<file path="src/rtl/serial_alu_ctrl.sv">
// Serial ALU controller: sequences an external 1-bit ALU slice over WIDTH
// cycles, one bit per cycle. SLT runs MSB first, all other ops LSB first.
module serial_alu_ctrl #(
    parameter int WIDTH = 8
) (
    input  logic             clk,
    input  logic             reset,
    // requester side
    input  logic             start,
    input  logic [WIDTH-1:0] a,
    input  logic [WIDTH-1:0] b,
    input  logic [2:0]       op,
    output logic             busy,
    output logic             done,
    output logic [WIDTH-1:0] result,
    output logic             carryout,
    // bit-slice side
    output logic             slice_a,
    output logic             slice_b,
    output logic [2:0]       slice_s,
    output logic             slice_carry_in,
    output logic             slice_slt_kin,
    output logic             slice_slt_ans_in,
    output logic             slice_first,
    input  logic             slice_out,
    input  logic             slice_carryout,
    input  logic             slice_slt_kout,
    input  logic             slice_slt_ans_out
);

    localparam int IW = (WIDTH > 1) ? $clog2(WIDTH) : 1;
    localparam logic [IW-1:0] LAST_IDX = IW'(WIDTH - 1);

    localparam logic [2:0] OP_ADD = 3'b000;
    localparam logic [2:0] OP_ILL = 3'b001;
    localparam logic [2:0] OP_SLT = 3'b011;

    typedef enum logic [1:0] {
        S_IDLE = 2'd0,
        S_RUN  = 2'd1,
        S_DONE = 2'd2
    } state_t;

    state_t           r_state;
    state_t           w_next;
    logic [WIDTH-1:0] r_a;
    logic [WIDTH-1:0] r_b;
    logic [2:0]       r_op;
    logic [IW-1:0]    r_idx;
    logic             r_carry;
    logic             r_k;
    logic             r_ans;
    logic [WIDTH-1:0] r_result;
    logic             r_carryout;

    logic             w_is_slt;
    logic             w_last;
    logic [IW-1:0]    w_bit;

    assign w_is_slt = (r_op == OP_SLT);
    assign w_last   = (r_idx == LAST_IDX);
    // SLT walks from the MSB down so the slice can resolve the sign bit first
    assign w_bit    = w_is_slt ? (LAST_IDX - r_idx) : r_idx;

    assign result   = r_result;
    assign carryout = r_carryout;

    // State register; reset aborts any operation in flight
    always_ff @(posedge clk) begin
        if (reset) begin
            r_state <= S_IDLE;
        end else begin
            r_state <= w_next;
        end
    end

    // Next-state and status outputs
    always_comb begin
        w_next = r_state;
        busy   = 1'b0;
        done   = 1'b0;
        case (r_state)
            S_IDLE: begin
                if (start) begin
                    w_next = (op == OP_ILL) ? S_DONE : S_RUN;
                end
            end
            S_RUN: begin
                busy = 1'b1;
                if (w_last) begin
                    w_next = S_DONE;
                end
            end
            S_DONE: begin
                done   = 1'b1;
                w_next = S_IDLE;
            end
            default: w_next = S_IDLE;
        endcase
    end

    // Operand latch, bit counter, slice feedback and result assembly
    always_ff @(posedge clk) begin
        if (reset) begin
            r_idx      <= '0;
            r_carry    <= 1'b0;
            r_k        <= 1'b1;
            r_ans      <= 1'b0;
            r_result   <= '0;
            r_carryout <= 1'b0;
        end else begin
            case (r_state)
                S_IDLE: begin
                    if (start) begin
                        r_idx      <= '0;
                        r_carry    <= 1'b0;
                        r_k        <= 1'b1;
                        r_ans      <= 1'b0;
                        r_result   <= '0;
                        r_carryout <= 1'b0;
                        if (op != OP_ILL) begin
                            r_a  <= a;
                            r_b  <= b;
                            r_op <= op;
                        end
                    end
                end
                S_RUN: begin
                    r_idx   <= w_last ? '0 : r_idx + 1'b1;
                    r_carry <= slice_carryout;
                    r_k     <= slice_slt_kout;
                    r_ans   <= slice_slt_ans_out;
                    if (w_is_slt) begin
                        // only the final comparison answer matters for SLT
                        if (w_last) begin
                            r_result <= {{(WIDTH-1){1'b0}}, slice_slt_ans_out};
                        end
                    end else begin
                        r_result[w_bit] <= slice_out;
                    end
                    if (w_last) begin
                        r_carryout <= (r_op == OP_ADD) ? slice_carryout : 1'b0;
                    end
                end
                default: ;
            endcase
        end
    end

    // Slice drive: live only during RUN, SLT-specific lines only for SLT
    always_comb begin
        slice_a          = 1'b0;
        slice_b          = 1'b0;
        slice_s          = 3'b000;
        slice_carry_in   = 1'b0;
        slice_slt_kin    = 1'b0;
        slice_slt_ans_in = 1'b0;
        slice_first      = 1'b0;
        if (r_state == S_RUN) begin
            slice_a = r_a[w_bit];
            slice_b = r_b[w_bit];
            slice_s = r_op;
            if (r_op == OP_ADD) begin
                slice_carry_in = r_carry;
            end
            if (w_is_slt) begin
                slice_slt_kin    = r_k;
                slice_slt_ans_in = r_ans;
                slice_first      = (r_idx == '0);
            end
        end
    end

endmodule

</file>
<file path="config.mk">
export PLATFORM = ihp-sg13g2
export DESIGN_NAME = serial_alu_ctrl
export DESIGN_NICKNAME = d
export VERILOG_FILES = /design/src/rtl/serial_alu_ctrl.sv
export SDC_FILE = /design/constraint.sdc
export NUM_CORES = 1
export LEC_CHECK = 0
export BUFFER_PORTS_ARGS = -buffer_cell sg13g2_buf_4
export CAP_MARGIN = 20
export CORE_MARGIN = 25
export CORE_UTILIZATION = 45
export CTS_CLUSTER_DIAMETER = 60
export DETAILED_ROUTE_END_ITERATION = 12
export PLACE_DENSITY = 0.68
export RECOVER_POWER = 100
export SETUP_SLACK_MARGIN = 0.1
export SKIP_LAST_GASP = 1
export SYNTH_ARGS = -nofsm -noshare
export SYNTH_HDL_FRONTEND = slang
export SYNTH_SLANG_ARGS = --single-unit
</file>
<file path="constraint.sdc">
create_clock -name clk -period 1 [get_ports clk]
set_input_delay 0.05 -clock clk [delete_from_list [all_inputs] [get_ports clk]]
set_output_delay 0.05 -clock clk [all_outputs]
set_load 0.1 [all_outputs]
</file>
== After elaboration in Yosys (flattened, before gate mapping) ==
Index checks and enable logic that the tools add are counted.
Word-level totals
  flip-flop bits (word level): 36
  input port bits: 26
  output and inout bits: 20
Cells by class
  add/sub/neg operators: 2
  $lt $le $gt $ge: 2
  equal/unequal tests: 9
  mux-type cells: 40
  bitwise gates (word level): 1
  reductions and logical operators: 10
Operators with widths (count)
  $mux 8: 3
  $mux 1: 19
  $pmux 8 s2: 1
  $mux 3: 4
  $bwmux 8: 1
  $pmux 1 s2: 4
  $bmux 1 s3: 2
  $logic_not 3->1: 2
  $mux 2: 3
  $pmux 3 s2: 1
  $reduce_and 3->1: 2
  $lt 3x4->1 const B: 1
  $ne 2x2->1 const B: 2
  $pmux 2 s2: 1
  $reduce_and 2->1: 2
  $reduce_and 4->1: 1
  $add 3x1->3 const B: 1
  $demux 1 s3: 1
  $eq 3x1->1 const B: 1
  $eq 3x2->1 const B: 1
  $eq 3x3->1 const B: 1
  $ge 3x1->1 const B: 1
  $ne 3x1->1 const B: 1
  $ne 3x3->1 const B: 1
  other kinds (7): 7

== Depth between registers and ports, before layout ==
Gate-level depths: netlist of the first run.
  depth after elaboration: 9
  gate-level depth with buffers: 7

== Worst setup path before layout of the first run ==
OpenSTA, ideal clock, no wires.
  path type: register to output
  from: reg r_state[1]
  to: out slice_carry_in
  arrival time: 1.939 ns
  data required time: 0.950 ns
  path slack: -0.989 ns
  cell stages (with the launch flop): 6
  buffers on the path: 1
  path through: dfrbpq_1 nand2b_2 inv_2 buf_2 nand2_1 nor4_1
Between the ends
  word-level cells in the longest chain between the ends: 2
Ends and longest elaborated chain
  start: declaration: line 44  | state_t r_state;
  start signal: assignment: line 73  | r_state <= w_next;
  $eq 2x1->1: line 159  | if (r_state == S_RUN) begin
  $mux 1: line 159
  end: declaration: line 21  | output logic slice_carry_in,
No other way between the ends.

== Final worst setup path of the first run ==
  from: reg r_idx[1]
  to: out slice_b
Between the ends
  word-level cells in the longest chain between the ends: 5
Ends and longest elaborated chain
  start: declaration: line 49  | logic [IW-1:0] r_idx;
  start signal: assignment: line 129  | r_idx <= w_last ? '0 : r_idx + 1'b1;
  $sub 3x3->3: line 63  | assign w_bit = w_is_slt ? (LAST_IDX - r_idx) : r_idx;
  $mux 3 (*): line 63
  $bmux 1 s3 (*): line 161  | slice_b = r_b[w_bit];
  $mux 1 (implied by the code) (*): line 161
  $mux 1 (*): line 159
  end: declaration: line 19  | output logic slice_b,
Every way passes the cells marked *; elsewhere a longest branch is shown, timed or not. The select of a mux whose other input is x is not followed.

==> results of run 1 <==
## area by class of cell
type | instances | area (sq um)
repair buffers | 122 | 1780
clock inverters | 4 | 21.77
multi-input cells | 152 | 1883
flip-flops and latches | 36 | 1776
fillers | 345 | 2032
inverters | 3 | 21.77
tie cells | 36 | 261.3
clock buffers | 12 | 152.4
## through the flow
stage | setup TNS (ns) | setup WS [ns] | std cells
floorplan | -0.3408 | -0.2245 | 242
global placement | -0.02135 | -0.01242 | 317
detailed placement | -0.04953 | -0.02673 | 317
CTS | -0.8399 | -0.2176 | 353
global route | -3.297 | -0.3062 | 365
finish | -1.451 | -0.2242 | 365
## cells by family (layout without fill, tap and decap cells)
kind of cell           count (synthesis)  count (layout)  share of synthesized area
AND/OR/NAND/NOR                       70              70                     0.1727
AO/OA/AOI/OAI                         48              48                     0.1252
flip-flops                            36              36                     0.4649
multiplexers                          31              31                     0.1540
buffers and inverters                 18             141                    0.06983
XOR/XNOR                               3               3                    0.01148
other                                  1              36                   0.001913
## report_power, final
group | switching (mW) | total, mW | internal [mW]
sequential | 0.121 | 2.38 | 2.26
combinational | 0.617 | 1.39 | 0.775
clock | 0.353 | 0.728 | 0.375
total | 1.09 | 4.50 | 3.41
## worst min path at each step
stage | from | cells after the start | end
after global placement | reset | 2 | result[7]
after floorplan | slice_carryout | 2 | r_carry
after detailed placement | reset | 2 | result[7]
after CTS | b[1] | 2 | r_b[1]
after global routing | b[0] | 2 | r_b[0]
final | op[1] | 2 | r_op[1]
## registers in the layout, summed over array words and instances (netlist names)
register,cells
r_b,8
r_carry,1
r_a,8
r_ans,1
r_op,3
result,8
r_k,1
carryout,1
r_idx,3
r_state,2
## layer usage
layer / track usage / share of wire / routed length, microns
Metal4: 0.001162 / 0.030 / 257
Metal3: 0.09249 / 0.41 / 3506
Metal2: 0.1543 / 0.56 / 4877
Metal5: 0 / 0 / 0
## timing repair
| action | CTS | global route |
|---|---|---|
| pin swaps | 19 | 12 |
| setup buffers | 9 | 5 |
| hold buffers | 11 | 7 |
| gates resized for setup | 47 | 43 |
| endpoints found under the setup margin | 23 | 47 |
| hold endpoints to repair | 13 | 7 |
## cell usage in the layout (no fill, tap or decap), drive strengths merged, types with 2 or more instances in the layout
cell,synthesis,layout
nor2b,8,8
xor2,2,2
nor4,2,2
nand3,6,6
mux2,30,30
nand2,8,8
nand3b,4,4
a21o,2,2
buf,15,116
dlygate4sd3,0,18
nor2,17,17
a21oi,22,22
or2,2,2
a221oi,2,2
nor3,5,5
and2,9,9
a22oi,12,12
tiehi,1,36
dfrbpq,36,36
nand2b,6,6
inv,3,7
o21ai,10,10
==> run metrics, run 1 <==
Yosys top cell area share=0.4649; Routed Wire Length=8641 microns; Bufs on Longest Clock Path=2; endpoints failing hold=0; CTS H-tree lvls=3; Synth Instances=207; Die ar.=0.02011 sq mm; GRT Total Usage=0.06017; area grow syn2layout=55.43%; RSZ-0062 raised after global routing=yes; Antenna Nets Post-Route=0; layout cell share with drive strength beyond 1=0.3342; critical path cell sequence=buf_2 -> mux2_1 -> a221oi_1 -> a21o_1 -> a21oi_2 -> buf_8; CP Buf/Inv Count=2; # DRC=0; first-pass GRT wire length=13130 microns; Clock transition at path regs=0.04 ns; GP Congestion=0.4934; Initial Util=0.4785; top post-synthesis cells by count=36 x dfrbpq_1, 29 x mux2_1, 22 x a21oi_1; Crit path required time=0.95 ns; Synth area leader=dfrbpq_1; Yosys cell types=37; first drt pass iteration count=4; Slowest cell on crit path=dfrbpq_2; clk root buf=buf_4; hpwl dp=6207 microns; CP Capture Type=output pin; TritonCTS buffer count=9; initial antenna violation count=0; total grt overflow=0; Final setup viols=24; largest net degree at the start of global routing=9; critical path type=reg2out; HP Class=in2reg; CP endpoint=slice_b; Avg Cell Area, Syn=18.33 sq um; Reg2Reg Setup Slack=-0.07 ns; count leader, synth=dfrbpq_1; routed vias=1926; Final period util=1.224; FF-to-FF End=result[2]; Most used DFF post-synth=dfrbpq_1; Worst path depth=6; final setup margin=-0.2242 ns; CTS tree=built; port buffer count=45; core area=0.007929 sq mm; hold slack=0.01651 ns; CP Launch Type=register; CP Data Arrival Time=1.17 ns; Max Slew Vio Count=0; FF+latch count, synth=36; fmax=816.9 MHz; Clock Latency Late Sink=0.23 ns; status=finished with violations; WL per Instance=23.67 microns; row count=23; Final Skew=0.006333 ns; crit path from=r_idx[1]; die width=141.8 microns; final instance area=0.005897 sq mm; maximum capacitance violations=0; YS warnings=1; Tot Pwr=4.499 mW; max-fanout violation count=0; # nets final=386; CTS sink cnt=36; number of global-route vias before repair=2031; violated checks=setup timing; sequential area share after synthesis=0.4649; Die Y=141.8 microns; max_slew headroom=0.8291; reg2reg path depth=7; pwr dens=762.9 mW/mm^2; synthesized area=0.003794 sq mm; Final min period=1.224 ns; critical path's top delay family=compound AO/OA/AOI/OAI gates; top post-synthesis cells by area=dfrbpq_1 46%, mux2_1 14%, a21oi_1 5.3%; Layout Utilization=0.7437; measured slew at the worst slew-check pin=0.4285 ns; n_diodes=0; Cell Area, Placed=0.004908 sq mm; R2R Path Start=r_state[0]; # Taps=0; crit path max fanout=3; VDD IR max=0.007175 V; vias per inst=5.277; LEAKAGE=182.9 nW; Worst path max stage delay=0.21 ns; drt first-iter violations=127; I/O Pins=46
Power figures use the tool's default switching activity.
==> run 2, diff against run 1 <==
- CORE_UTILIZATION: 45 -> 35
- PLACE_DENSITY: 0.68 -> not set
- clock period: 1 -> 1.5 ns (I/O delays scaled with it)
==> run metrics, run 2 (synthesis results as in run 1) <==
GRT Total Usage=0.04445; Max Slew Vio Count=0; pwr dens=563.3 mW/mm^2; number of global-route vias before repair=1866; LEAKAGE=379.4 nW; Antenna Nets Post-Route=0; Routed Wire Length=7376 microns; row count=27; Tot Pwr=2.679 mW; CP most frequent cell=buf_4; endpoints failing hold=0; Clk pwr share=0.170; Worst path max stage delay=0.21 ns; HP Class=in2reg; Clock Latency Late Sink=0.23 ns; CP Launch Type=register; clk root buf=buf_4; crit path max fanout=8; Final setup viols=0; measured slew at the worst slew-check pin=0.4247 ns; # DRC=0; CP Data Arrival Time=1.26 ns; largest net degree at the start of global routing=9; max_slew headroom=0.8306; Slowest cell on crit path=dfrbpq_2; Reg2Reg Setup Slack=0.24 ns; initial antenna violation count=0; most common cell after layout, fill and taps aside=buf_4; CTS tree=built; CP Capture Type=output pin; CTS H-tree lvls=3; Die ar.=0.02375 sq mm; drt first-iter violations=49; switching power total=0.6467 mW; die width=154.1 microns; layout cell share with drive strength beyond 1=0.2109; area grow syn2layout=25.35%; maximum capacitance violations=0; I/O Pins=46; vias per inst=5.450; fmax=748.8 MHz; # Taps=0; critical path's top delay family=buffers and inverters; Final min period=1.335 ns; VDD IR max=0.005360 V; RSZ-0062 raised after global routing=no; status=finished, final reports clean; Filler cells=663; CP Buf/Inv Count=3; Final period util=0.8903; first drt pass iteration count=4; critical path cell sequence=nand3b_1 -> buf_4 -> buf_4 -> nand3b_1 -> o21ai_1 -> a22oi_1 -> a21oi_2 -> buf_4; WL per Instance=23.57 microns; Logic pwr share=0.235; CTS sink cnt=36; hold slack=0.02873 ns; Bufs on Longest Clock Path=2; switching share of power=0.2414; Clock transition at path regs=0.04 ns; Final Skew=0.004191 ns; max-fanout violation count=0; Die Y=154.1 microns; first-pass GRT wire length=11620 microns; Initial Util=0.3602; Crit path required time=1.42 ns; n_diodes=0; Sum Neg Setup Slack=0 ns; port buffer count=45; hpwl dp=5953 microns; sequential power share=0.595; critical path type=reg2out; Pint=2.032 mW; TritonCTS buffer count=9; # nets final=337; total grt overflow=0; most frequent cells in the layout=41 x buf_4, 36 x tiehi, 31 x buf_1; core area=0.01053 sq mm; GP Congestion=0.4918; routed vias=1706
run 2: repair_timing:
item / CTS / global route
hold buffers: 1 / 0
setup buffers: 2 / 5
resized for setup: 8 / 11
endpoints found under the hold margin: 3 / 0
endpoints found under the setup margin: 2 / 3
pin swaps: 1 / 3
run 2: per-stage QoR:
step | instance area (sq um) | instances | setup WS [ns] | util
after global placement | 4629 | 292 | 0.2765 | 0.4394
after floorplan | 4064 | 242 | 0.1094 | -
after global routing | 4756 | 313 | 0.06534 | 0.4515
after CTS | 4846 | 308 | 0.08472 | 0.4601
after detailed placement | 4629 | 292 | 0.2216 | 0.4394
final | 4756 | 313 | 0.1645 | 0.4515
run 2: area by class of cell:
cell class	instances	area, sq um	share of cell area
timing repair buffer	73	787.5	0.1656
clock inverter	4	21.77	0.004578
sequential	36	1774	0.3731
multi-input combinational	152	1762	0.3705
inverter	3	18.14	0.003815
tie	36	261.3	0.05494
clock buffer	9	130.6	0.02747
run 2: tightest hold or removal path, delay by kind of cell:
family / cells / cell delay, ns
AND/OR/NAND/NOR: 1 / 0.04
buffers and inverters: 1 / 0.06
AO/OA/AOI/OAI: 1 / 0.05
run 2: power groups by stage:
stage	clock network (mW)	registers, mW	logic [mW]
finish	0.455	1.59	0.630
global route	0.506	1.62	0.683
CTS	0.464	1.59	0.636
detailed placement	0	1.61	0.616
global placement	0	1.60	0.616
floorplan	0	1.58	0.513
run 2: per-layer routing:
metal | vias to the layer above | wire length, microns | global-route usage
Metal2 | 751 | 3896 | 0.1057
Metal4 | 0 | 37 | 0
Metal3 | 16 | 3442 | 0.07535
Metal1 | 939 | - | -
Metal5 | - | 0 | 0
run 2: worst paths after layout:
kind	from	end	cells past startpoint
min reg2reg	result[0]	result[0]	2
max	r_op[2]	slice_b	8
max reg2reg	r_state[0]	r_b[5]	5
min	slice_carryout	r_carry	3
==> run 3, diff against run 2 <==
- TNS_END_PERCENT: not set -> 5
- clock period: 1.5 -> 1.2 ns (I/O delays scaled with it)
==> run metrics, run 3 (synthesis results as in run 1) <==
Final period util=1.036; hold path start=slice_carryout; Max Slew Vio Count=0; area grow syn2layout=32.71%; Clock Latency Late Sink=0.23 ns; status=finished with violations; Cell Area, Placed=0.004748 sq mm; violated checks=setup timing; FF-to-FF End=result[6]; reg2reg path depth=9; hold path endpoint=r_carry; # nets final=352; CTS sink cnt=36; initial antenna violation count=0; largest net degree at the start of global routing=9; HP Class=in2reg; Final setup viols=2; Crit path required time=1.14 ns; drt first-iter violations=113; Initial Util=0.3602; final setup margin=-0.04323 ns; most common cell after layout, fill and taps aside=buf_4; R2R Path Start=r_op[2]; fmax=804.4 MHz; Reg2Reg Setup Slack=0.01 ns; Antenna Nets Post-Route=0; first drt pass iteration count=4; first-pass GRT wire length=12000 microns; die width=154.1 microns; CP Capture Type=output pin; Die ar.=0.02375 sq mm; total grt overflow=0; # DRC=0; CTS tree=built; clk root buf=buf_4; WL per Instance=23.50 microns; max-fanout violation count=0; Clock transition at path regs=0.04 ns; Layout Utilization=0.4780; I/O Pins=46; pwr dens=681.4 mW/mm^2; TritonCTS buffer count=9; maximum capacitance violations=0; Routed Wire Length=7709 microns; crit path max fanout=6; vias per inst=5.405; layout cell share with drive strength beyond 1=0.2226; LEAKAGE=371.7 nW; Die Y=154.1 microns; CTS H-tree lvls=3; row count=27; CP Launch Type=register; # Taps=0; GRT Total Usage=0.04604; endpoints failing hold=0; hpwl dp=6230 microns; number of global-route vias before repair=1895; core area=0.01053 sq mm; GP Congestion=0.4921; final instance area=0.005035 sq mm; WHS Path Cells=3; routed vias=1773; most frequent cells in the layout=43 x buf_4, 37 x buf_1, 36 x tiehi; RSZ-0062 raised after global routing=yes; max_slew headroom=0.8244; measured slew at the worst slew-check pin=0.4402 ns; Final min period=1.243 ns; CP Data Arrival Time=1.18 ns; port buffer count=45; VDD IR max=0.01151 V; n_diodes=0; Final Skew=0.004925 ns; Bufs on Longest Clock Path=2; critical path type=reg2out
## run 3: changes by cell type in the layout (fill, tap and decap cells not counted), sizes merged
| cell | change |
|---|---|
| buf | +9 |
| dlygate4sd3 | +6 |
## run 3: per-stage QoR
stage | instances | setup TNS [ns] | setup WS, ns | hold WS, ns | total power, mW
global placement | 302 | 0 | 0.1050 | 0.2055 | 2.823
floorplan | 242 | -0.03452 | -0.03452 | 0.1741 | 2.643
global route | 328 | -0.9300 | -0.1277 | 0.0008116 | 3.599
finish | 328 | -0.07748 | -0.04323 | 0.02245 | 3.431
detailed placement | 302 | 0 | 0.07358 | 0.2096 | 2.834
CTS | 322 | -0.09149 | -0.04693 | 0.009375 | 3.442
## run 3: metal layers
metal | GRT usage | up-vias | wire (microns)
Metal5 | 0 | - | 0
Metal4 | 0 | 0 | 96
Metal3 | 0.07549 | 28 | 3554
Metal2 | 0.1128 | 778 | 4058
Metal1 | - | 967 | -
## run 3: area by class of cell
cell class              count  area (sq um)
inverters                   3         21.77
clock buffers               9         130.6
flip-flops and latches     36          1771
fillers                   638          5498
tie cells                  36         261.3
repair buffers             88          1040
clock inverters             4         21.77
multi-input cells         152          1789
## run 3: worst max-delay path, cell delays in order, from the launching register on
cell      delay (ns)
dfrbpq_2        0.22
buf_2           0.10
mux2_1          0.16
a22oi_1         0.09
o21ai_1         0.06
a22oi_1         0.11
a21oi_2         0.10
buf_8           0.12
## run 3: how the worst max path moves through the flow
stage / startpoint / endpoint
floorplan: r_state[1] / slice_carry_in
global placement: r_idx[1] / slice_b
detailed placement: r_idx[1] / slice_a
CTS: r_idx[1] / slice_a
global route: r_idx[1] / slice_b
finish: r_idx[1] / slice_a
## run 3: what timing repair did
action                                 in CTS  in global routing
endpoints found under the hold margin       2                  6
hold buffers                                1                  6
setup buffers                               6                  0
setup endpoints to repair                   9                 19
pin swaps                                   2                  2
gates resized for setup                    10                  2
## run 3: report_power, final
group	internal, mW	switching (mW)
sequential	1.88	0.0991
combinational	0.437	0.449
clock	0.284	0.286
total	2.60	0.834
